`config.mk`:
```
export PLATFORM = asap7
export DESIGN_NAME = point_multiplier_flat
export DESIGN_NICKNAME = d
export VERILOG_FILES = /design/src/rtl/point_multiplier_if.sv /design/src/rtl/point_multiplier.sv /design/src/flat_wrapper.sv
export SDC_FILE = /design/constraint.sdc
export NUM_CORES = 1
export LEC_CHECK = 0
export BUFFER_PORTS_ARGS = -buffer_cell BUFx2_ASAP7_75t_R
export CORE_ASPECT_RATIO = 0.75
export CORE_UTILIZATION = 50
export CORNER = BC
export DETAILED_ROUTE_END_ITERATION = 8
export PLACE_DENSITY = 0.65
export SLEW_MARGIN = 25
export SYNTH_ARGS = -nofsm -noshare
export SYNTH_HDL_FRONTEND = slang
export SYNTH_SLANG_ARGS = --single-unit
export TNS_END_PERCENT = 10
```
`constraint.sdc`:
```
# times in ps, capacitances in fF
create_clock -name clk -period 395 [get_ports clk]
set_clock_uncertainty 20 [all_clocks]
set_input_delay 79 -clock clk [delete_from_list [all_inputs] [get_ports clk]]
set_output_delay 79 -clock clk [all_outputs]
set_load 2 [all_outputs]
```
`src/rtl/point_multiplier_if.sv`:
```
// Handshake bundle for the GF(2^7) elliptic-curve point multiplier.
interface point_multiplier_if;
  logic [13:0] point;
  logic [6:0]  scalar;
  logic        start;
  logic [13:0] result;
  logic        done;

  modport master (output point, scalar, start, input result, done);
  modport slave  (input point, scalar, start, output result, done);
endinterface

```
`src/rtl/point_multiplier.sv`:
```
// Q = k*P on y^2 + xy = x^3 + A*x^2 + B over GF(2^7); affine MSB-first double-and-add, inverse = a^126.
// Define PM_CONST_TIME_EN for constant latency: done rises exactly 1506 cycles after the start-sampling edge.
module point_multiplier #(
  parameter logic [7:0] POLY    = 8'h83,
  parameter logic [6:0] CURVE_A = 7'h01,
  parameter logic [6:0] CURVE_B = 7'h01
) (
  input  logic              clk,
  input  logic              rst_n,
  point_multiplier_if.slave bus
);

`ifdef PM_CONST_TIME_EN
  localparam bit CONST_TIME = 1'b1;
`else
  localparam bit CONST_TIME = 1'b0;
`endif

  typedef enum logic [4:0] {
    S_IDLE, S_SCAN, S_DBL, S_ADD,
    S_INV_SQ, S_INV_MUL, S_INV_FIN,
    S_D_LAM, S_D_LSQ, S_D_X2, S_D_Y3,
    S_A_LAM, S_A_LSQ, S_A_Y3, S_A_PAD,
    S_COMMIT, S_NEXT, S_DONE
  } state_e;

  typedef enum logic [1:0] {OVR_NONE, OVR_INF, OVR_SETP, OVR_KEEP} ovr_e;

  state_e      state;
  logic [6:0]  px, py, kreg;
  logic [2:0]  idx;
  logic [6:0]  qx, qy;
  logic        qinf;
  logic [6:0]  ia, ir;
  logic [2:0]  icnt;
  logic [6:0]  lam, t0, t1;
  logic        is_dbl, from_add;
  ovr_e        ovr;
  logic [6:0]  acc;
  logic [2:0]  mcnt;
  logic [13:0] result_r;
  logic        done_r;

  logic [6:0]  ma, mb, mul_res;
  logic        is_mul, mul_last, kbit, pinf;
  logic [2:0]  msb;
  logic        disp_is_dbl;
  ovr_e        disp_ovr;
  logic [6:0]  disp_opnd;

  assign bus.result = result_r;
  assign bus.done   = done_r;

  // One MSB-first step of the bit-serial multiplier: shift, reduce, conditionally add.
  function automatic logic [6:0] gf_step(input logic [6:0] acc_in, input logic [6:0] a,
                                         input logic b);
    logic [6:0] sh;
    sh = {acc_in[5:0], 1'b0} ^ (acc_in[6] ? POLY[6:0] : 7'h00);
    return b ? (sh ^ a) : sh;
  endfunction

  assign pinf     = (px == 7'h00) && (py == 7'h00);
  assign kbit     = kreg[idx];
  assign mul_last = (mcnt == 3'd6);
  assign is_mul   = state inside {S_INV_SQ, S_INV_MUL, S_INV_FIN, S_D_LAM, S_D_LSQ, S_D_X2,
                                  S_D_Y3, S_A_LAM, S_A_LSQ, S_A_Y3, S_A_PAD};
  assign mul_res  = gf_step((mcnt == 3'd0) ? 7'h00 : acc, ma, mb[3'd6 - mcnt]);

  always_comb begin
    msb = 3'd0;
    for (int i = 0; i < 7; i++)
      if (kreg[i]) msb = 3'(i);
  end

  always_comb begin
    ma = 7'h00;
    mb = 7'h00;
    case (state)
      S_INV_SQ, S_INV_FIN: begin ma = ir;          mb = ir;        end
      S_INV_MUL:           begin ma = ir;          mb = ia;        end
      S_D_LAM:             begin ma = qy;          mb = ir;        end
      S_D_LSQ, S_A_LSQ,
      S_A_PAD:             begin ma = lam;         mb = lam;       end
      S_D_X2:              begin ma = qx;          mb = qx;        end
      S_D_Y3:              begin ma = lam ^ 7'h01; mb = t0;        end
      S_A_LAM:             begin ma = qy ^ py;     mb = ir;        end
      S_A_Y3:              begin ma = lam;         mb = qx ^ t0;   end
      default:             begin ma = 7'h00;       mb = 7'h00;     end
    endcase
  end

  // Classify the pending group operation; degenerate cases still get a non-zero
  // inversion operand (B is guaranteed non-zero) so a constant-time dummy run is harmless.
  always_comb begin
    disp_is_dbl = 1'b1;
    disp_ovr    = OVR_NONE;
    disp_opnd   = qx;
    if (state == S_ADD) begin
      disp_is_dbl = 1'b0;
      disp_opnd   = qx ^ px;
      if (pinf)
        disp_ovr = OVR_KEEP;
      else if (qinf)
        disp_ovr = OVR_SETP;
      else if (qx == px) begin
        if (qy == py) begin
          disp_is_dbl = 1'b1;
          disp_opnd   = qx;
          disp_ovr    = (qx == 7'h00) ? OVR_INF : OVR_NONE;
        end else
          disp_ovr = OVR_INF;
      end
    end else if (qinf || (qx == 7'h00))
      disp_ovr = OVR_INF;
    if (disp_opnd == 7'h00)
      disp_opnd = CURVE_B;
  end

  always_ff @(posedge clk or negedge rst_n) begin
    if (!rst_n) begin
      state    <= S_IDLE;
      px       <= '0;
      py       <= '0;
      kreg     <= '0;
      idx      <= '0;
      qx       <= '0;
      qy       <= '0;
      qinf     <= 1'b0;
      ia       <= '0;
      ir       <= '0;
      icnt     <= '0;
      lam      <= '0;
      t0       <= '0;
      t1       <= '0;
      is_dbl   <= 1'b0;
      from_add <= 1'b0;
      ovr      <= OVR_NONE;
      acc      <= '0;
      mcnt     <= '0;
      result_r <= '0;
      done_r   <= 1'b0;
    end else begin
      if (is_mul) begin
        acc  <= mul_res;
        mcnt <= mul_last ? 3'd0 : mcnt + 3'd1;
      end

      case (state)
        S_IDLE, S_DONE: begin
          if (bus.start) begin
            px     <= bus.point[6:0];
            py     <= bus.point[13:7];
            kreg   <= bus.scalar;
            done_r <= 1'b0;
            state  <= S_SCAN;
          end
        end

        S_SCAN: begin
          if (CONST_TIME) begin
            qinf  <= 1'b1;
            idx   <= 3'd6;
            state <= S_DBL;
          end else if ((kreg == 7'h00) || pinf) begin
            result_r <= 14'h0000;
            done_r   <= 1'b1;
            state    <= S_DONE;
          end else begin
            qx   <= px;
            qy   <= py;
            qinf <= 1'b0;
            if (msb == 3'd0) begin
              result_r <= {py, px};
              done_r   <= 1'b1;
              state    <= S_DONE;
            end else begin
              idx   <= msb - 3'd1;
              state <= S_DBL;
            end
          end
        end

        S_DBL, S_ADD: begin
          is_dbl   <= disp_is_dbl;
          ovr      <= disp_ovr;
          ia       <= disp_opnd;
          ir       <= disp_opnd;
          icnt     <= 3'd0;
          from_add <= (state == S_ADD);
          if (!CONST_TIME && (disp_ovr != OVR_NONE))
            state <= S_COMMIT;
          else
            state <= S_INV_SQ;
        end

        S_INV_SQ: if (mul_last) begin
          ir    <= mul_res;
          state <= S_INV_MUL;
        end

        // Five rounds of r = r^2 * a reach a^63; the final squaring gives a^126 = a^-1.
        S_INV_MUL: if (mul_last) begin
          ir    <= mul_res;
          icnt  <= icnt + 3'd1;
          state <= (icnt == 3'd4) ? S_INV_FIN : S_INV_SQ;
        end

        S_INV_FIN: if (mul_last) begin
          ir    <= mul_res;
          state <= is_dbl ? S_D_LAM : S_A_LAM;
        end

        S_D_LAM: if (mul_last) begin
          lam   <= qx ^ mul_res;
          state <= S_D_LSQ;
        end

        S_D_LSQ: if (mul_last) begin
          t0    <= mul_res ^ lam ^ CURVE_A;
          state <= S_D_X2;
        end

        S_D_X2: if (mul_last) begin
          t1    <= mul_res;
          state <= S_D_Y3;
        end

        S_D_Y3: if (mul_last) begin
          t1    <= t1 ^ mul_res;
          state <= S_COMMIT;
        end

        S_A_LAM: if (mul_last) begin
          lam   <= mul_res;
          state <= S_A_LSQ;
        end

        S_A_LSQ: if (mul_last) begin
          t0    <= mul_res ^ lam ^ qx ^ px ^ CURVE_A;
          state <= S_A_Y3;
        end

        // The pad product only balances ADD against DBL in the constant-time build.
        S_A_Y3: if (mul_last) begin
          t1    <= mul_res ^ t0 ^ qy;
          state <= CONST_TIME ? S_A_PAD : S_COMMIT;
        end

        S_A_PAD: if (mul_last)
          state <= S_COMMIT;

        S_COMMIT: begin
          if (!(from_add && !kbit)) begin
            case (ovr)
              OVR_INF:  qinf <= 1'b1;
              OVR_SETP: begin qx <= px; qy <= py; qinf <= 1'b0; end
              OVR_KEEP: qinf <= qinf;
              default:  begin qx <= t0; qy <= t1; qinf <= 1'b0; end
            endcase
          end
          if (from_add)
            state <= S_NEXT;
          else if (CONST_TIME || kbit)
            state <= S_ADD;
          else
            state <= S_NEXT;
        end

        S_NEXT: begin
          if (idx == 3'd0) begin
            result_r <= qinf ? 14'h0000 : {qy, qx};
            done_r   <= 1'b1;
            state    <= S_DONE;
          end else begin
            idx   <= idx - 3'd1;
            state <= S_DBL;
          end
        end

        default: state <= S_IDLE;
      endcase
    end
  end

endmodule

```
`src/flat_wrapper.sv`:
```
// flat-port wrapper written by rule: the top's interface ports become plain ports
module point_multiplier_flat 
#(
  parameter logic [7:0] POLY    = 8'h83,
  parameter logic [6:0] CURVE_A = 7'h01,
  parameter logic [6:0] CURVE_B = 7'h01
)
  (clk, rst_n, bus_point, bus_scalar, bus_start, bus_result, bus_done);
  point_multiplier_if bus_i ();
  input  logic clk;
  input  logic rst_n;
  input wire logic [$bits(bus_i.point)-1:0] bus_point;
  input wire logic [$bits(bus_i.scalar)-1:0] bus_scalar;
  input wire logic [$bits(bus_i.start)-1:0] bus_start;
  output wire logic [$bits(bus_i.result)-1:0] bus_result;
  output wire logic [$bits(bus_i.done)-1:0] bus_done;
  assign bus_i.point = bus_point;
  assign bus_i.scalar = bus_scalar;
  assign bus_i.start = bus_start;
  assign bus_result = bus_i.result;
  assign bus_done = bus_i.done;
  point_multiplier #(.POLY(POLY), .CURVE_A(CURVE_A), .CURVE_B(CURVE_B)) u_core (.clk(clk), .rst_n(rst_n), .bus(bus_i));
endmodule
```
`asap7_excerpts/config.mk`:
```
# From asap7/config.mk (excerpt)
# A value set with ?= is a default, which the design's own settings replace.
export DONT_USE_CELLS          = *x1p*_ASAP7* *xp*_ASAP7*
export DONT_USE_CELLS          += SDF* ICG*
export PLACE_DENSITY ?= 0.60
export MIN_ROUTING_LAYER       ?= M2
export MIN_CLK_ROUTING_LAYER   ?= M4
export MAX_ROUTING_LAYER       ?= M7
```
`asap7_excerpts/tech.lef`:
```
# From asap7/lef/asap7_tech_1x_201209.lef (excerpt)
LAYER M1
  TYPE ROUTING ;
  DIRECTION VERTICAL ;
  PITCH 0.036 ;
  WIDTH 0.018 ;
END M1
LAYER M2
  TYPE ROUTING ;
  DIRECTION HORIZONTAL ;
  WIDTH 0.018 ;
  PITCH 0.045 0.036 ;
END M2
LAYER M3
  TYPE ROUTING ;
  DIRECTION VERTICAL ;
  PITCH 0.036 ;
  WIDTH 0.018 ;
END M3
LAYER M4
  TYPE ROUTING ;
  DIRECTION HORIZONTAL ;
  PITCH 0.048 ;
  WIDTH 0.024 ;
END M4
LAYER M5
  TYPE ROUTING ;
  DIRECTION VERTICAL ;
  PITCH 0.048 ;
  WIDTH 0.024 ;
END M5
LAYER M6
  TYPE ROUTING ;
  DIRECTION HORIZONTAL ;
  PITCH 0.064 ;
  WIDTH 0.032 ;
END M6
LAYER M7
  TYPE ROUTING ;
  DIRECTION VERTICAL ;
  PITCH 0.064 ;
  WIDTH 0.032 ;
  TYPE ROUTING ;
  DIRECTION VERTICAL ;
END M7
# From asap7/lef/asap7sc7p5t_28_R_1x_220121a.lef (excerpt)
SITE asap7sc7p5t
  CLASS CORE ;
  SIZE 0.054 BY 0.270 ;
END asap7sc7p5t
```
`asap7_excerpts/setRC.tcl`:
```
# From asap7/setRC.tcl (excerpt)
# Resistance in kohm and capacitance in fF, per um of wire. Final timing uses extracted values instead.
set_layer_rc -layer M2 -resistance 4.62311E-02 -capacitance 1.84542E-01
set_layer_rc -layer M3 -resistance 3.63251E-02 -capacitance 1.53955E-01
set_layer_rc -layer M4 -resistance 2.03083E-02 -capacitance 1.89434E-01
set_layer_rc -layer M5 -resistance 1.93005E-02 -capacitance 1.71593E-01
set_layer_rc -layer M6 -resistance 1.18619E-02 -capacitance 1.76146E-01
set_layer_rc -layer M7 -resistance 1.25311E-02 -capacitance 1.47030E-01
set_wire_rc -signal -resistance 3.23151E-02 -capacitance 1.73323E-01
set_wire_rc -clock -resistance 5.13971E-02 -capacitance 1.44549E-01
```
`asap7_excerpts/cells.lib`:
```
/* An excerpt, not the whole library; the values are those that the flow read. Cells: for some kinds
   of gate, the type with the most total area after synthesis (run 1). Some cells of the worst setup
   path after synthesis (run 1) are included. Some of that path's arcs have their delay table, with
   only the index points near the path's slews and loads. Where several tables fit an arc's edges,
   the slowest sets its delay; tables that set no delay on this path are left out. The other tables
   are samples, cut to their first index points. All files have the units and conditions of the
   first. Other cells, attributes and tables are omitted. */
/* asap7/lib/NLDM/asap7sc7p5t_AO_RVT_FF_nldm_211120.lib.gz */
library (asap7sc7p5t_AO_RVT_FF_nldm_211120) {
  delay_model : table_lookup;
  capacitive_load_unit (1,ff);
  leakage_power_unit : "1pW";
  time_unit : "1ps";
  voltage_unit : "1V";
  nom_temperature : 0;
  nom_voltage : 0.77;
  operating_conditions (PVT_0P77V_0C) {
    process : 1;
    temperature : 0;
    voltage : 0.77;
  }
  cell (AO21x1_ASAP7_75t_R) {
    area : 0.08748;
    leakage_power () {
      value : 82.0151;
    }
    pin (Y) {
      direction : output;
      function : "(A1 * A2) + (B)";
      max_capacitance : 46.08;
    }
    pin (A1) {
      direction : input;
      capacitance : 0.620008;
    }
    pin (A2) {
      direction : input;
      capacitance : 0.634173;
    }
    pin (B) {
      direction : input;
      capacitance : 0.634463;
    }
  }
}
/* asap7/lib/NLDM/asap7sc7p5t_INVBUF_RVT_FF_nldm_220122.lib.gz */
library (asap7sc7p5t_INVBUF_RVT_FF_nldm_211120) {
  lu_table_template (delay_template_7x7_x1) {
    variable_1 : input_net_transition;
    variable_2 : total_output_net_capacitance;
  }
  cell (BUFx2_ASAP7_75t_R) {
    area : 0.0729;
    pin (Y) {
      direction : output;
      function : "A";
      max_capacitance : 92.16;
      timing () {
        related_pin : "A";
        timing_sense : positive_unate;
        timing_type : combinational;
        cell_fall (delay_template_7x7_x1) {
          index_1 ("20, 40");
          index_2 ("5.76, 11.52");
          values ( \
            "24.1683, 31.066", \
            "29.1814, 36.1697" \
          );
        }
      }
    }
    pin (A) {
      direction : input;
      capacitance : 0.577042;
    }
  }
}
/* asap7/lib/NLDM/asap7sc7p5t_OA_RVT_FF_nldm_211120.lib.gz */
library (asap7sc7p5t_OA_RVT_FF_nldm_211120) {
  lu_table_template (delay_template_7x7_x1) {
    variable_1 : input_net_transition;
    variable_2 : total_output_net_capacitance;
  }
  cell (OA211x2_ASAP7_75t_R) {
    area : 0.11664;
    leakage_power () {
      value : 109.87;
    }
    pin (Y) {
      direction : output;
      function : "(A1 * B * C) + (A2 * B * C)";
      max_capacitance : 92.16;
    }
    pin (A1) {
      direction : input;
      capacitance : 0.541166;
    }
    pin (A2) {
      direction : input;
      capacitance : 0.570419;
    }
    pin (B) {
      direction : input;
      capacitance : 0.437017;
    }
    pin (C) {
      direction : input;
      capacitance : 0.447261;
    }
  }
  cell (OA22x2_ASAP7_75t_R) {
    area : 0.1458;
    pin (Y) {
      direction : output;
      function : "(A1 * B1) + (A1 * B2) + (A2 * B1) + (A2 * B2)";
      max_capacitance : 92.16;
      timing () {
        related_pin : "B1";
        timing_sense : positive_unate;
        timing_type : combinational;
        when : "(A1 * !A2 * !B2)";
        cell_rise (delay_template_7x7_x1) {
          index_1 ("5, 10, 20");
          index_2 ("1.44, 2.88");
          values ( \
            "16.8608, 19.4098", \
            "17.8633, 20.4267", \
            "19.8307, 22.3707" \
          );
        }
      }
    }
    pin (A1) {
      direction : input;
      capacitance : 0.610814;
    }
    pin (A2) {
      direction : input;
      capacitance : 0.649591;
    }
    pin (B1) {
      direction : input;
      capacitance : 0.563203;
    }
    pin (B2) {
      direction : input;
      capacitance : 0.618206;
    }
  }
}
/* asap7/lib/NLDM/asap7sc7p5t_SIMPLE_RVT_FF_nldm_211120.lib.gz */
library (asap7sc7p5t_SIMPLE_RVT_FF_nldm_250407) {
  lu_table_template (delay_template_7x7) {
    variable_1 : input_net_transition;
    variable_2 : total_output_net_capacitance;
  }
  cell (AND3x1_ASAP7_75t_R) {
    area : 0.08748;
    pin (Y) {
      direction : output;
      function : "(A * B * C)";
      max_capacitance : 46.08;
      timing () {
        related_pin : "B";
        timing_sense : positive_unate;
        timing_type : combinational;
        cell_rise (delay_template_7x7) {
          index_1 ("5, 10, 20, 40");
          index_2 ("0.72, 1.44");
          values ( \
            "16.7725, 19.377", \
            "17.7186, 20.3156", \
            "19.5793, 22.1907", \
            "22.2795, 24.9614" \
          );
        }
      }
    }
    pin (A) {
      direction : input;
      capacitance : 0.653322;
    }
    pin (B) {
      direction : input;
      capacitance : 0.612447;
    }
    pin (C) {
      direction : input;
      capacitance : 0.645417;
    }
  }
  cell (NAND2x1_ASAP7_75t_R) {
    area : 0.08748;
    pin (Y) {
      direction : output;
      function : "(!A) + (!B)";
      max_capacitance : 46.08;
      timing () {
        related_pin : "A";
        timing_sense : negative_unate;
        timing_type : combinational;
        cell_rise (delay_template_7x7) {
          index_1 ("5, 10, 20");
          index_2 ("0.72, 1.44");
          values ( \
            "7.75494, 9.7572", \
            "9.39398, 11.4082", \
            "12.2943, 14.6909" \
          );
        }
      }
    }
    pin (A) {
      direction : input;
      capacitance : 1.07898;
    }
    pin (B) {
      direction : input;
      capacitance : 1.08055;
    }
  }
  cell (NOR2x1_ASAP7_75t_R) {
    area : 0.08748;
    cell_leakage_power : 45.8729;
    leakage_power () {
      value : 45.8729;
    }
    pin (Y) {
      direction : output;
      function : "(!A * !B)";
      max_capacitance : 46.08;
    }
    pin (A) {
      direction : input;
      capacitance : 1.08944;
    }
    pin (B) {
      direction : input;
      capacitance : 1.10419;
    }
  }
  cell (OR5x1_ASAP7_75t_R) {
    area : 0.11664;
    pin (Y) {
      direction : output;
      function : "(A) + (B) + (C) + (D) + (E)";
      max_capacitance : 46.08;
      timing () {
        related_pin : "D";
        timing_sense : positive_unate;
        timing_type : combinational;
        cell_fall (delay_template_7x7) {
          index_1 ("20, 40");
          index_2 ("2.88, 5.76");
          values ( \
            "41.9195, 50.4247", \
            "44.7668, 53.2798" \
          );
        }
      }
    }
    pin (A) {
      direction : input;
      capacitance : 0.56734;
    }
    pin (B) {
      direction : input;
      capacitance : 0.522478;
    }
    pin (C) {
      direction : input;
      capacitance : 0.520474;
    }
    pin (D) {
      direction : input;
      capacitance : 0.52088;
    }
    pin (E) {
      direction : input;
      capacitance : 0.561649;
    }
  }
  cell (XNOR2x2_ASAP7_75t_R) {
    area : 0.16038;
    cell_leakage_power : 154.365;
    leakage_power () {
      value : 154.365;
    }
    pin (Y) {
      direction : output;
      function : "(A * B) + (!A * !B)";
      max_capacitance : 92.16;
      timing () {
        related_pin : "A";
        timing_sense : non_unate;
        timing_type : combinational;
        cell_rise (delay_template_7x7) {
          index_1 ("20, 40");
          index_2 ("1.44, 2.88");
          values ( \
            "23.9129, 26.1828", \
            "26.8231, 29.0927" \
          );
        }
      }
    }
    pin (A) {
      direction : input;
      capacitance : 1.08224;
    }
    pin (B) {
      direction : input;
      capacitance : 1.01434;
    }
  }
}
/* asap7/lib/NLDM/asap7sc7p5t_SEQ_RVT_FF_nldm_220123.lib */
library (asap7sc7p5t_SEQ_RVT_FF_nldm_220123) {
  power_lut_template (passive_power_template_7x1) {
    variable_1 : input_transition_time;
  }
  cell (DFFASRHQNx1_ASAP7_75t_R) {
    area : 0.37908;
    leakage_power () {
      value : 190.671;
    }
    pin (QN) {
      direction : output;
      function : "IQN";
      max_capacitance : 46.08;
    }
    pin (CLK) {
      direction : input;
      capacitance : 0.503152;
      internal_power () {
        when : "(!D * !RESETN * !SETN * !QN)";
        rise_power (passive_power_template_7x1) {
          index_1 ("5, 10");
          values ( \
            "0.3345, 0.32966" \
          );
        }
      }
    }
    pin (D) {
      direction : input;
      capacitance : 0.623429;
    }
    pin (RESETN) {
      direction : input;
      capacitance : 0.802909;
    }
    pin (SETN) {
      direction : input;
      capacitance : 1.16446;
    }
    ff (IQN,IQNN) {
      clear : "!SETN";
      clocked_on : "CLK";
      next_state : "!D";
      preset : "!RESETN";
    }
  }
}
```
Word level (Yosys, flattened, before mapping)
Cells that the tools add are included.
{ "totals": {"reg_bits": 111, "in_bits": 24, "out_inout_bits": 15} }
{ "classes": {"n_addsub": 5, "order_cmp": 2, "n_eq_ne": 45, "muxes": 91, "bitwise_logic": 15, "n_reduce_logical": 44} }
{ "op_table": {"columns": ["operator", "n"], "rows": [
  ["2-to-1 mux 7 bit", 18],
  ["case mux 7 bit (2 select lines)", 7],
  ["case mux 7 bit (6 select lines)", 2],
  ["bitwise XOR 7 bit", 12],
  ["2-to-1 mux 5 bit", 15],
  ["case mux 5 bit (14 select lines)", 1],
  ["2-to-1 mux 14 bit", 4],
  ["equality test 5 x 4 -> 1 bit (second input constant)", 8],
  ["zero test 7 bit", 5],
  ["case mux 14 bit (2 select lines)", 1],
  ["inequality test 2 x 1 -> 1 bit (second input constant)", 13],
  ["2-to-1 mux 3 bit", 8],
  ["case mux 7 bit (3 select lines)", 1],
  ["equality test 5 x 3 -> 1 bit (second input constant)", 4],
  ["AND reduction 4 bit", 5],
  ["2-to-1 mux 2 bit", 9],
  ["2-to-1 mux 1 bit", 16],
  ["equality test 7 bit", 2],
  ["inequality test 2 bit (second input constant)", 7],
  ["nonzero test 2 bit", 7],
  ["case mux 3 bit (2 select lines)", 2],
  ["nonzero test 11 bit", 1],
  ["equality test 5 x 2 -> 1 bit (second input constant)", 2],
  ["equality test 5 bit (second input constant)", 2],
  ["other kinds (26)", 50]
]} }

Logic depth before layout (Yosys ltp)
Gate-level depths: netlist (run 1).
{ "depth": {"depth_word": 12, "depth_mapped": 12, "mapped_depth_nobuf": 10} }

Least setup slack after synthesis (run 1)
OpenSTA, ideal clock, no wires.
{ "synth_timing": {"path_kind": "flip-flop to flip-flop", "start": "register u_core.state[3]", "end": "register u_core.t0[1]", "setup_ps": 14.7, "arrival_time_ps": 294.7, "path_slack_ps": 65.6, "stages_incl_launch_ff": 11, "path_buffers": 1, "synth_period_minus_slack_ps": 329.4, "cell_sequence": "DFFASRHQNx1 BUFx2 OR5x1 OA222x2 NAND2x1 OA22x2 AO211x2 AND3x1 XNOR2x2 XNOR2x2 OA21x2"} }
{ "synth_between": {"elab_chain_len": 11, "word_cells_on_any_way": 31, "cone_classes": "13 x eq/ne; 8 x mux; 4 x bitwise; 6 x reduce/logical"} }
{ "synth_rtl": {"columns": ["element", "line", "text"], "rows": [
  ["start: declaration", "point_multiplier.sv:29", "state_e state;"],
  ["start signal: assignment", "point_multiplier.sv:205", "state <= (icnt == 3'd4) ? S_INV_FIN : S_INV_SQ;"],
  ["start signal: assignment", "point_multiplier.sv:210", "state <= is_dbl ? S_D_LAM : S_A_LAM;"],
  ["start signal: assignment", "point_multiplier.sv:246", "state <= CONST_TIME ? S_A_PAD : S_COMMIT;"],
  ["equality test 5 x 4 -> 1 bit (tied with other cells)", "point_multiplier.sv:78", "case (state)"],
  ["OR reduction 4 bit (no source line) / OR reduction 3 bit (equally long branches)", null, null],
  ["case mux 7 bit (6 select lines)", "point_multiplier.sv:78", null],
  ["binary-select mux 1 bit (select 3 bit)", "point_multiplier.sv:67", "assign mul_res = gf_step((mcnt == 3'd0) ? 7'h00 : acc, ma, mb[3'd6 - mcnt]);"],
  ["2-to-1 mux 1 bit (implied by the code)", "point_multiplier.sv:67", null],
  ["2-to-1 mux 7 bit", "point_multiplier.sv:59", "return b ? (sh ^ a) : sh;"],
  ["bitwise XOR 7 bit", "point_multiplier.sv:219, point_multiplier.sv:239", null],
  ["bitwise XOR 7 bit (2 in a row)", "point_multiplier.sv:239", "t0 <= mul_res ^ lam ^ qx ^ px ^ CURVE_A;"],
  ["2-to-1 mux 7 bit", "point_multiplier.sv:238", "S_A_LSQ: if (mul_last) begin"],
  ["case mux 7 bit (2 select lines)", "point_multiplier.sv:148", "case (state)"],
  ["end signal: assignment", "point_multiplier.sv:219", "t0 <= mul_res ^ lam ^ CURVE_A;"],
  ["end signal: assignment", "point_multiplier.sv:239", null],
  ["end: declaration", "point_multiplier.sv:36", "logic [6:0] lam, t0, t1;"]
]} }
Several ways; a longest one is shown, not always the timed one. The select of a mux whose other input is x is not followed.
A chain may end at the register's enable or synchronous reset.

Final worst setup path (run 1)
{ "layout_timing": {"start": "register u_core.state[4]", "end": "register u_core.t0[1]"} }
Same word-level chain as after synthesis.

The excerpt's cells in the synthesized netlist (run 1)
{ "synth_cells_by_type": {"columns": ["cell_type", "n", "area_um2"], "rows": [
  ["DFFASRHQNx1", 111, 42.078],
  ["AO21x1", 90, 7.873],
  ["NOR2x1", 69, 6.036],
  ["XNOR2x2", 36, 5.774],
  ["OA211x2", 33, 3.849],
  ["BUFx2", 49, 3.572],
  ["AND3x1", 33, 2.887],
  ["NAND2x1", 32, 2.799],
  ["OA22x2", 7, 1.021],
  ["OR5x1", 4, 0.467],
  ["types not in the excerpt (28)", 364, 36.377],
  ["all cells", 828, 112.733]
]} }

Worst setup path after synthesis (run 1), arc by arc
OpenSTA, ideal clock, no wires.
{ "synth_launch": {"path_kind": "flip-flop to flip-flop", "launch_clk_at_ps": 0.0} }
{ "synth_arcs": {"columns": ["cell_type", "arc", "edges", "in_slew_ps", "load_fF", "arc_delay_ps"], "rows": [
  ["DFFASRHQNx1", "CLK -> QN", "rise -> fall", 0.0, 3.96, 48.8],
  ["BUFx2", "A -> Y", "fall -> fall", 32.0, 7.38, 29.1],
  ["OR5x1", "D -> Y", "fall -> fall", 21.7, 4.16, 45.9],
  ["OA222x2", "B1 -> Y", "fall -> fall", 28.7, 1.05, 27.7],
  ["NAND2x1", "A -> Y", "fall -> rise", 9.1, 0.56, 8.7],
  ["OA22x2", "B1 -> Y", "rise -> rise", 9.2, 0.98, 16.9],
  ["AO211x2", "A1 -> Y", "rise -> rise", 7.4, 3.88, 25.6],
  ["AND3x1", "B -> Y", "rise -> rise", 16.6, 1.01, 20.0],
  ["XNOR2x2", "B -> Y", "rise -> fall", 10.9, 7.22, 34.7],
  ["XNOR2x2", "A -> Y", "fall -> rise", 22.5, 0.65, 23.0],
  ["OA21x2", "A2 -> Y", "rise -> rise", 6.9, 0.62, 14.3]
]} }
{ "synth_path_end": {"arrival_time_ps": 294.7, "t_required_ps": 360.3, "path_slack_ps": 65.6} }

==> results of run 1 <==
==> metrics by stage <==
stage | hold slack [ps] | utilization (%)
2_1_floorplan | 16.87 | -
6_report | 12.92 | 56.00
3_3_place_gp | 19.08 | 55.09
3_5_place_dp | 19.00 | 55.09
5_1_grt | 9.998 | 56.00
4_1_cts | 13.52 | 56.00
==> final cells by class <==
class                      instances  area, um2
clock inverter                     6      1.079
sequential                       111      42.08
tap                               94      2.741
inverter                          80      3.543
fill                            1151      96.49
timing repair buffer              56      4.636
multi-input combinational        582      62.94
clock buffer                       9     0.9185
tie                              111      4.855
==> worst max-delay path: cells and delay by family, from the launching register on <==
| family | cells | cell delay [ps] |
|---|---|---|
| XOR/XNOR | 2 | 60 |
| flip-flops | 1 | 69 |
| buffers and inverters | 1 | 19 |
| AO/OA/AOI/OAI | 4 | 89 |
| AND/OR/NAND/NOR | 3 | 90 |
==> per-layer routing <==
metal | vias up | GRT usage (%) | routed length [um]
M2 | 4858 | 31.52 | 1123
M4 | 71 | 4.240 | 398
M3 | 769 | 22.40 | 1320
M6 | 0 | 0 | 1
M7 | - | 0 | 0
M5 | 7 | 1.997 | 51
M1 | 3011 | - | -
==> worst max path at each step <==
stage | start | to | slack [ps] | cells after the start
2_1_floorplan | u_core.state[3]$_DFFE_PN0P_ | u_core.t0[1]$_DFFE_PN0P_ | 66 | 10
3_3_place_gp | u_core.state[3]$_DFFE_PN0P_ | u_core.t0[1]$_DFFE_PN0P_ | 43 | 10
6_report | u_core.state[4]$_DFFE_PN0P_ | u_core.t0[1]$_DFFE_PN0P_ | 30 | 10
3_5_place_dp | u_core.state[3]$_DFFE_PN0P_ | u_core.t1[3]$_DFFE_PN0P_ | 40 | 10
4_1_cts | u_core.state[4]$_DFFE_PN0P_ | u_core.t0[1]$_DFFE_PN0P_ | 36 | 10
5_1_grt | u_core.state[4]$_DFFE_PN0P_ | u_core.t0[1]$_DFFE_PN0P_ | 23 | 10
==> cells in the final DEF, fill, tap and decap left out, types with 5 or more instances in the layout <==
master / instances
XNOR2x2: 36
NAND3x1: 5
OA21x2: 26
TIEHIx1: 111
NAND2x1: 32
OR2x2: 21
XOR2x2: 16
BUFx2: 38
AND4x1: 17
AOI21x1: 38
OAI22x1: 6
OR4x1: 12
OA211x2: 33
OAI21x1: 14
BUFx3: 13
AOI22x1: 7
DFFASRHQNx1: 111
AND5x1: 5
OA22x2: 7
AND3x1: 33
AO21x1: 90
AND2x2: 42
NOR2x1: 69
OR3x1: 24
AO32x1: 9
BUFx6f: 5
INVx1: 77
AO221x1: 5
BUFx4: 9
AOI211x1: 19
==> cell usage after synthesis, drive strengths merged <==
| cell | n |
|---|---|
| OR2 | 21 |
| AOI22 | 7 |
| AO221 | 5 |
| TIEHI | 1 |
| XOR2 | 16 |
| AND3 | 33 |
| AND5 | 5 |
| OA21 | 26 |
| OA211 | 33 |
| OR4 | 12 |
| INV | 80 |
| NOR2 | 69 |
| NAND3 | 5 |
| OAI21 | 14 |
| AOI21 | 38 |
| AND4 | 17 |
| OAI22 | 6 |
| OR3 | 24 |
| AO21 | 90 |
| AO211 | 2 |
| AO22 | 4 |
| AO32 | 10 |
| DFFASRHQN | 111 |
| BUF | 54 |
| OR5 | 4 |
| NAND2 | 32 |
| XNOR2 | 38 |
| OA22 | 7 |
| AOI211 | 19 |
| AND2 | 42 |
| AO222 | 1 |
| OA222 | 2 |
==> where the power goes <==
| group | switching [uW] | internal [uW] | total (uW) | leakage [uW] |
|---|---|---|---|---|
| registers | 323 | 718 | 1040 | 0.0128 |
| clock network | 160 | 69.1 | 229 | 0.00121 |
| logic | 998 | 1020 | 2020 | 0.0502 |
==> logic make-up (layout without fill, tap and decap cells) <==
| group | after synthesis | in the layout | synth area share (%) |
|---|---|---|---|
| compound gates | 264 | 264 | 26.71 |
| flops | 111 | 111 | 37.33 |
| xor+xnor | 54 | 54 | 7.708 |
| buf+inv | 134 | 151 | 6.803 |
| other cells | 1 | 111 | 0.03880 |
| simple gates | 264 | 264 | 21.42 |
==> metrics, run 1 <==
final slew viol count 0; worst rel slew slack 54.89%; Worst R2R Start u_core.state[4]$_DFFE_PN0P_; drt initial violations approximately 250; fin crit share between 90% and 100%; Seq/Total Area, Yosys 37.33%; Pwr per Cell Area 26780 mW/mm2; Syn Inst Count between 800 and 900; min cycle time layout 365.1 ps; Post-Layout Inst Area 122.8 um2; WP data arrival ~390 ps; area grow syn2layout 8.924%; syn avg cell area ~0.14 um2; CP max-delay cell DFFASRHQNx1; Pleak between 0.06 and 0.07 uW; vias per cell about 8.3; CTS buffer count 9; WS Path Type flop to flop; Min-Delay Endpoint u_core.py[6]$_DFFE_PN0P_; total of max-cap violations 0; Final nets a little under 1k; Synth area leader DFFASRHQNx1; CP Capture Type flop; chip height ~15 um; CTS hold repair buffers 0; largest net degree at the start of global routing 44; Hold Startpoint bus_point[13]; latest clock arrival within the worst-skew pair about 56 ps; CTS H-Tree Depth 3; Least-Margin Pin Slew ~140 ps; Final Setup Violations 0; Post-DP HPWL 2202 um; Worst VDD drop about 0.0056 V; RSZ-0062 raised after global routing false; Die W 19.34 um; clk slew on worst S/H paths roughly 27 ps; Hold Violations, Final 0; DIE AREA roughly 290 um2; cells on worst reg2reg path 10; port bufs 38; Tot Pwr approximately 3300 uW; grt ovf 0; Synth Register Bits 111; Post-CTS Repair Setup Buffers 0; Total Wirelength 2894 um; share of cells above drive strength 1 27.33%; cell count after placement between 1k and 1.5k; worst endpoint required time around 420 ps; crit path max fanout 9; global-route wire length before repair roughly 4300 um; number of flip-flops in the largest register 14; io pins 39; startpoint types flop; clock buffer depth 2; Achievable Freq between 2000 and 3000 MHz; post-CTS resize count 0; CTS root buffer BUFx4; CORE AREA 219.3 um2; setup TNS 0 ps; Worst R2R Setup Slack around 30 ps; DR vias just under 9k; CTS tree done; non-filler cells, final roughly 1.0k; clock sinks about 110; Yosys warnings 1; cell repeated most along the worst path XNOR2x2; critical path cell sequence INVx2, OR5x1, OA222x2, NAND2x1, OA22x2, AO211x2, AND3x1, XNOR2x2, XNOR2x2, OA21x2; post-synthesis cell type count 38; HP Class input pin to flop; DP Area 120.8 um2; synthesized area 112.7 um2; Area contributors post-synth DFFASRHQNx1 (37%), AO21x1 (7.0%), NOR2x1 (5.4%); diode count 0; total routing usage reported by global routing 12.22%; outcome complete, no violations; final worst setup slack ~30 ps; Residual DRC 0; Crit Reg-Reg Endpoint u_core.t0[1]$_DFFE_PN0P_; antenna viol nets, final 0; Starting Density between 50% and 60%; vias in the first global route approximately 7.5k; hold path cells 2; Crit path largest cell delay between 60 and 70 ps; Place WS 40.44 ps; row count 47; GPL Wtd Cong 0.6179; area fraction of the dominant cell type after synthesis between 30 and 40%; routed length per instance about 2.8 um; DR pass1 iterations 4
No activity file was read; power rests on OpenSTA's default activity.
==> run 2: changes to the inputs <==
Settings changed: HOLD_SLACK_MARGIN set to 6.0.
Clock period 395 ps to 370 ps, I/O delays scaled along.
==> run 2 against run 1 <==
  * Utilization increased by 0.87 points
  * Largest cell class unchanged
  * Hold slack lost 4.2 ps
  * Setup slack worse by 18 ps
  * Register-to-register slack worse by 18 ps
  * Sequential power up 5%
  * Cell area up 1.6%
  * First-iteration DRC count up 15%
  * Global-route usage grew 0.13 points
  * Wire length up 1.5%
  * Non-clock buffer count increased by 16
  * Die area did not move
  * Sequential share of layout area fell by 0.52 points
==> metrics, run 2 (synthesis results as in run 1) <==
chip height 15.00 um (unchanged); HP Class input pin to flop; Starting Density 51.41% (unchanged); Place WS 10.04 ps (-30.40 ps); CTS tree done; Residual DRC 0 (unchanged); Hold Violations, Final 0 (unchanged); non-filler cells, final 1066 (+1.6%); clock sinks 111 (unchanged); startpoint types flop; Hold WS 8.751 ps (-4.165 ps); min cycle time layout 358.0 ps (-7.142 ps); CP Capture Type flop; sw frac 44.67% (-0.35 points); Logic pwr share 62.1% (+0.7 points); RSZ-0062 raised after global routing false; vias in the first global route 7563 (+0.37%); DR vias 8768 (+0.60%); most frequent cells in the layout DFFASRHQNx1 (111), TIEHIx1 (111), AO21x1 (90); Final nets 991 (+1.6%); latest clock arrival within the worst-skew pair 55 ps (about the same); antenna viol nets, final 0 (unchanged); Worst R2R Start u_core.state[3]$_DFFE_PN0P_; setup TNS 0 ps (unchanged); row count 47 (unchanged); CTS root buffer BUFx4; io pins 39 (unchanged); Sw Pwr 1605 uW (+8.4%); Crit Reg-Reg Endpoint u_core.t0[0]$_DFFE_PN0P_; final slew viol count 0 (unchanged); critical path cell sequence BUFx6f, INVx2, OR5x1, NOR2x1, OR4x1, OA22x2, AO32x2, OA211x2, XNOR2x2, XNOR2x2, OA21x2; DRT M2 WL 1146 um (+2.0%); CP top delay family compound AO/OA/AOI/OAI gates; GPL Wtd Cong 0.6298 (+1.9%); Hold Startpoint bus_point[1]; sequential power share 30.4% (-1.2 points); global-route wire length before repair 4391 um (+1.1%); Pint 1987 uW (+9.9%); share of cells above drive strength 1 28.60% (+1.3 points); area grow syn2layout 10.62%; cell count after placement 1043 (+0.87%); Post-DP HPWL 2188 um (-0.64%); fin crit share 96.75% (+4.3 points); Total Wirelength 2936 um (+1.5%); CTS H-Tree Depth 3 (unchanged); hold path cells 2 (unchanged); total routing usage reported by global routing 12.35% (+0.13 points); drt initial violations 286 (+15%); routed length per instance 2.754 um (-0.17%); Pwr per Cell Area 28810 mW/mm2 (+7.6%); clock network fraction of total power 7.5% (+0.5 points); final worst setup slack 12.04 ps (-17.86 ps); DP Area 121.6 um2 (+0.65%); grt ovf 0 (unchanged); Achievable Freq 2794 MHz (+2.0%); Die W 19.34 um (unchanged); CORE AREA 219.3 um2 (unchanged); Worst R2R Setup Slack 12 ps (-18 ps); worst rel slew slack 35.67% (-19 points); diode count 0 (unchanged); Final Setup Violations 0 (unchanged); crit path max fanout 9 (unchanged); Crit path largest cell delay 50 ps (-19 ps); WL M3 1348 um (+2.1%); worst endpoint required time 391 ps (-25 ps); cell repeated most along the worst path XNOR2x2; DR pass1 iterations 4 (unchanged); total of max-cap violations 0 (unchanged); cells on worst reg2reg path 11 (+1); outcome complete, no violations; vias per cell 8.225 (-1.0%); Least-Margin Pin Slew 205.8 ps (+61.48 ps); largest net degree at the start of global routing 112 (+150%); Post-Layout Inst Area 124.7 um2 (+1.6%); port bufs 38 (unchanged); Critical path buffers and inverters 2 (+1); Worst VDD drop 0.005913 V (+5.5%); CTS buffer count 9 (unchanged); DIE AREA 290.1 um2 (unchanged); WS Path Type flop to flop; Min-Delay Endpoint u_core.px[1]$_DFFE_PN0P_; CP max-delay cell DFFASRHQNx1; clk slew on worst S/H paths 28 ps (about the same); number of flip-flops in the largest register 14 (unchanged); clock buffer depth 2 (unchanged); WP data arrival 379 ps (-7 ps); Pleak 0.06589 uW (+2.5%); M4 WL post-DR 403 um (+1.3%)
-- run 2: changes by cell type in the layout (fill, tap and decap cells not counted), sizes merged --
| cell | change |
|---|---|
| INV | -1 |
| BUF | +17 |
| CKINVDC | +1 |
-- run 2: repair_timing --
item / in CTS / in global routing
gates resized for setup: 0 / 0
hold buffers: 0 / 2
setup buffers: 0 / 5
endpoints found under the setup margin: 0 / 10
hold endpoints to repair: 0 / 2
-- run 2: area by class of cell --
class                   instances  area, um2
fillers                      1182      94.58
multi-input cells             582      62.94
flip-flops and latches        111      42.08
repair buffers                 72      6.065
tie cells                     111      4.855
inverters                      80      3.543
well taps                      94      2.741
clock inverters                 6      1.327
clock buffers                  10      1.152
-- run 2: worst reg2reg max path, stage by stage (launching register included) --
cell and delay [ps]:
DFFASRHQNx1 50, BUFx6f 20, INVx2 15, OR5x1 40, NOR2x1 16, OR4x1 27
OA22x2 18, AO32x2 34, OA211x2 33, XNOR2x2 32, XNOR2x2 27, OA21x2 15
-- run 2: routing by layer --
layer  vias up  share of wire, %  global-route usage [%]
M1        3044                 -                       -
M2        4909                39                   31.97
M3         766                46                   22.85
M4          49                14                   4.145
M5           0               1.3                   1.742
M6           0                 0                       0
M7           -                 0                       0
-- run 2: power groups by stage --
stage	clock (uW)	sequential, uW	combinational [uW]
floorplan	0	1020	1930
global placement	0	1100	2150
detailed placement	0	1100	2180
CTS	273	1090	2180
global route	286	1100	2300
finish	270	1090	2230
-- run 2: how the worst max path moves through the flow --
stage | start | to | slack (ps) | depth (start not counted)
after floorplan | u_core.state[3]$_DFFE_PN0P_ | u_core.t0[1]$_DFFE_PN0P_ | 41 | 10
after global placement | u_core.state[3]$_DFFE_PN0P_ | u_core.t0[0]$_DFFE_PN0P_ | 15 | 10
after detailed placement | u_core.state[3]$_DFFE_PN0P_ | u_core.t1[2]$_DFFE_PN0P_ | 10 | 10
after CTS | u_core.state[3]$_DFFE_PN0P_ | u_core.t0[0]$_DFFE_PN0P_ | 7 | 10
after global routing | u_core.state[2]$_DFFE_PN0P_ | u_core.t0[0]$_DFFE_PN0P_ | 8 | 10
final | u_core.state[3]$_DFFE_PN0P_ | u_core.t0[0]$_DFFE_PN0P_ | 12 | 11
-- run 2: per-stage QoR --
stage | util (%) | power (uW)
floorplan | - | 2949
global placement | 55.45 | 3255
detailed placement | 55.45 | 3279
CTS | 56.58 | 3545
global route | 56.87 | 3693
finish | 56.87 | 3592
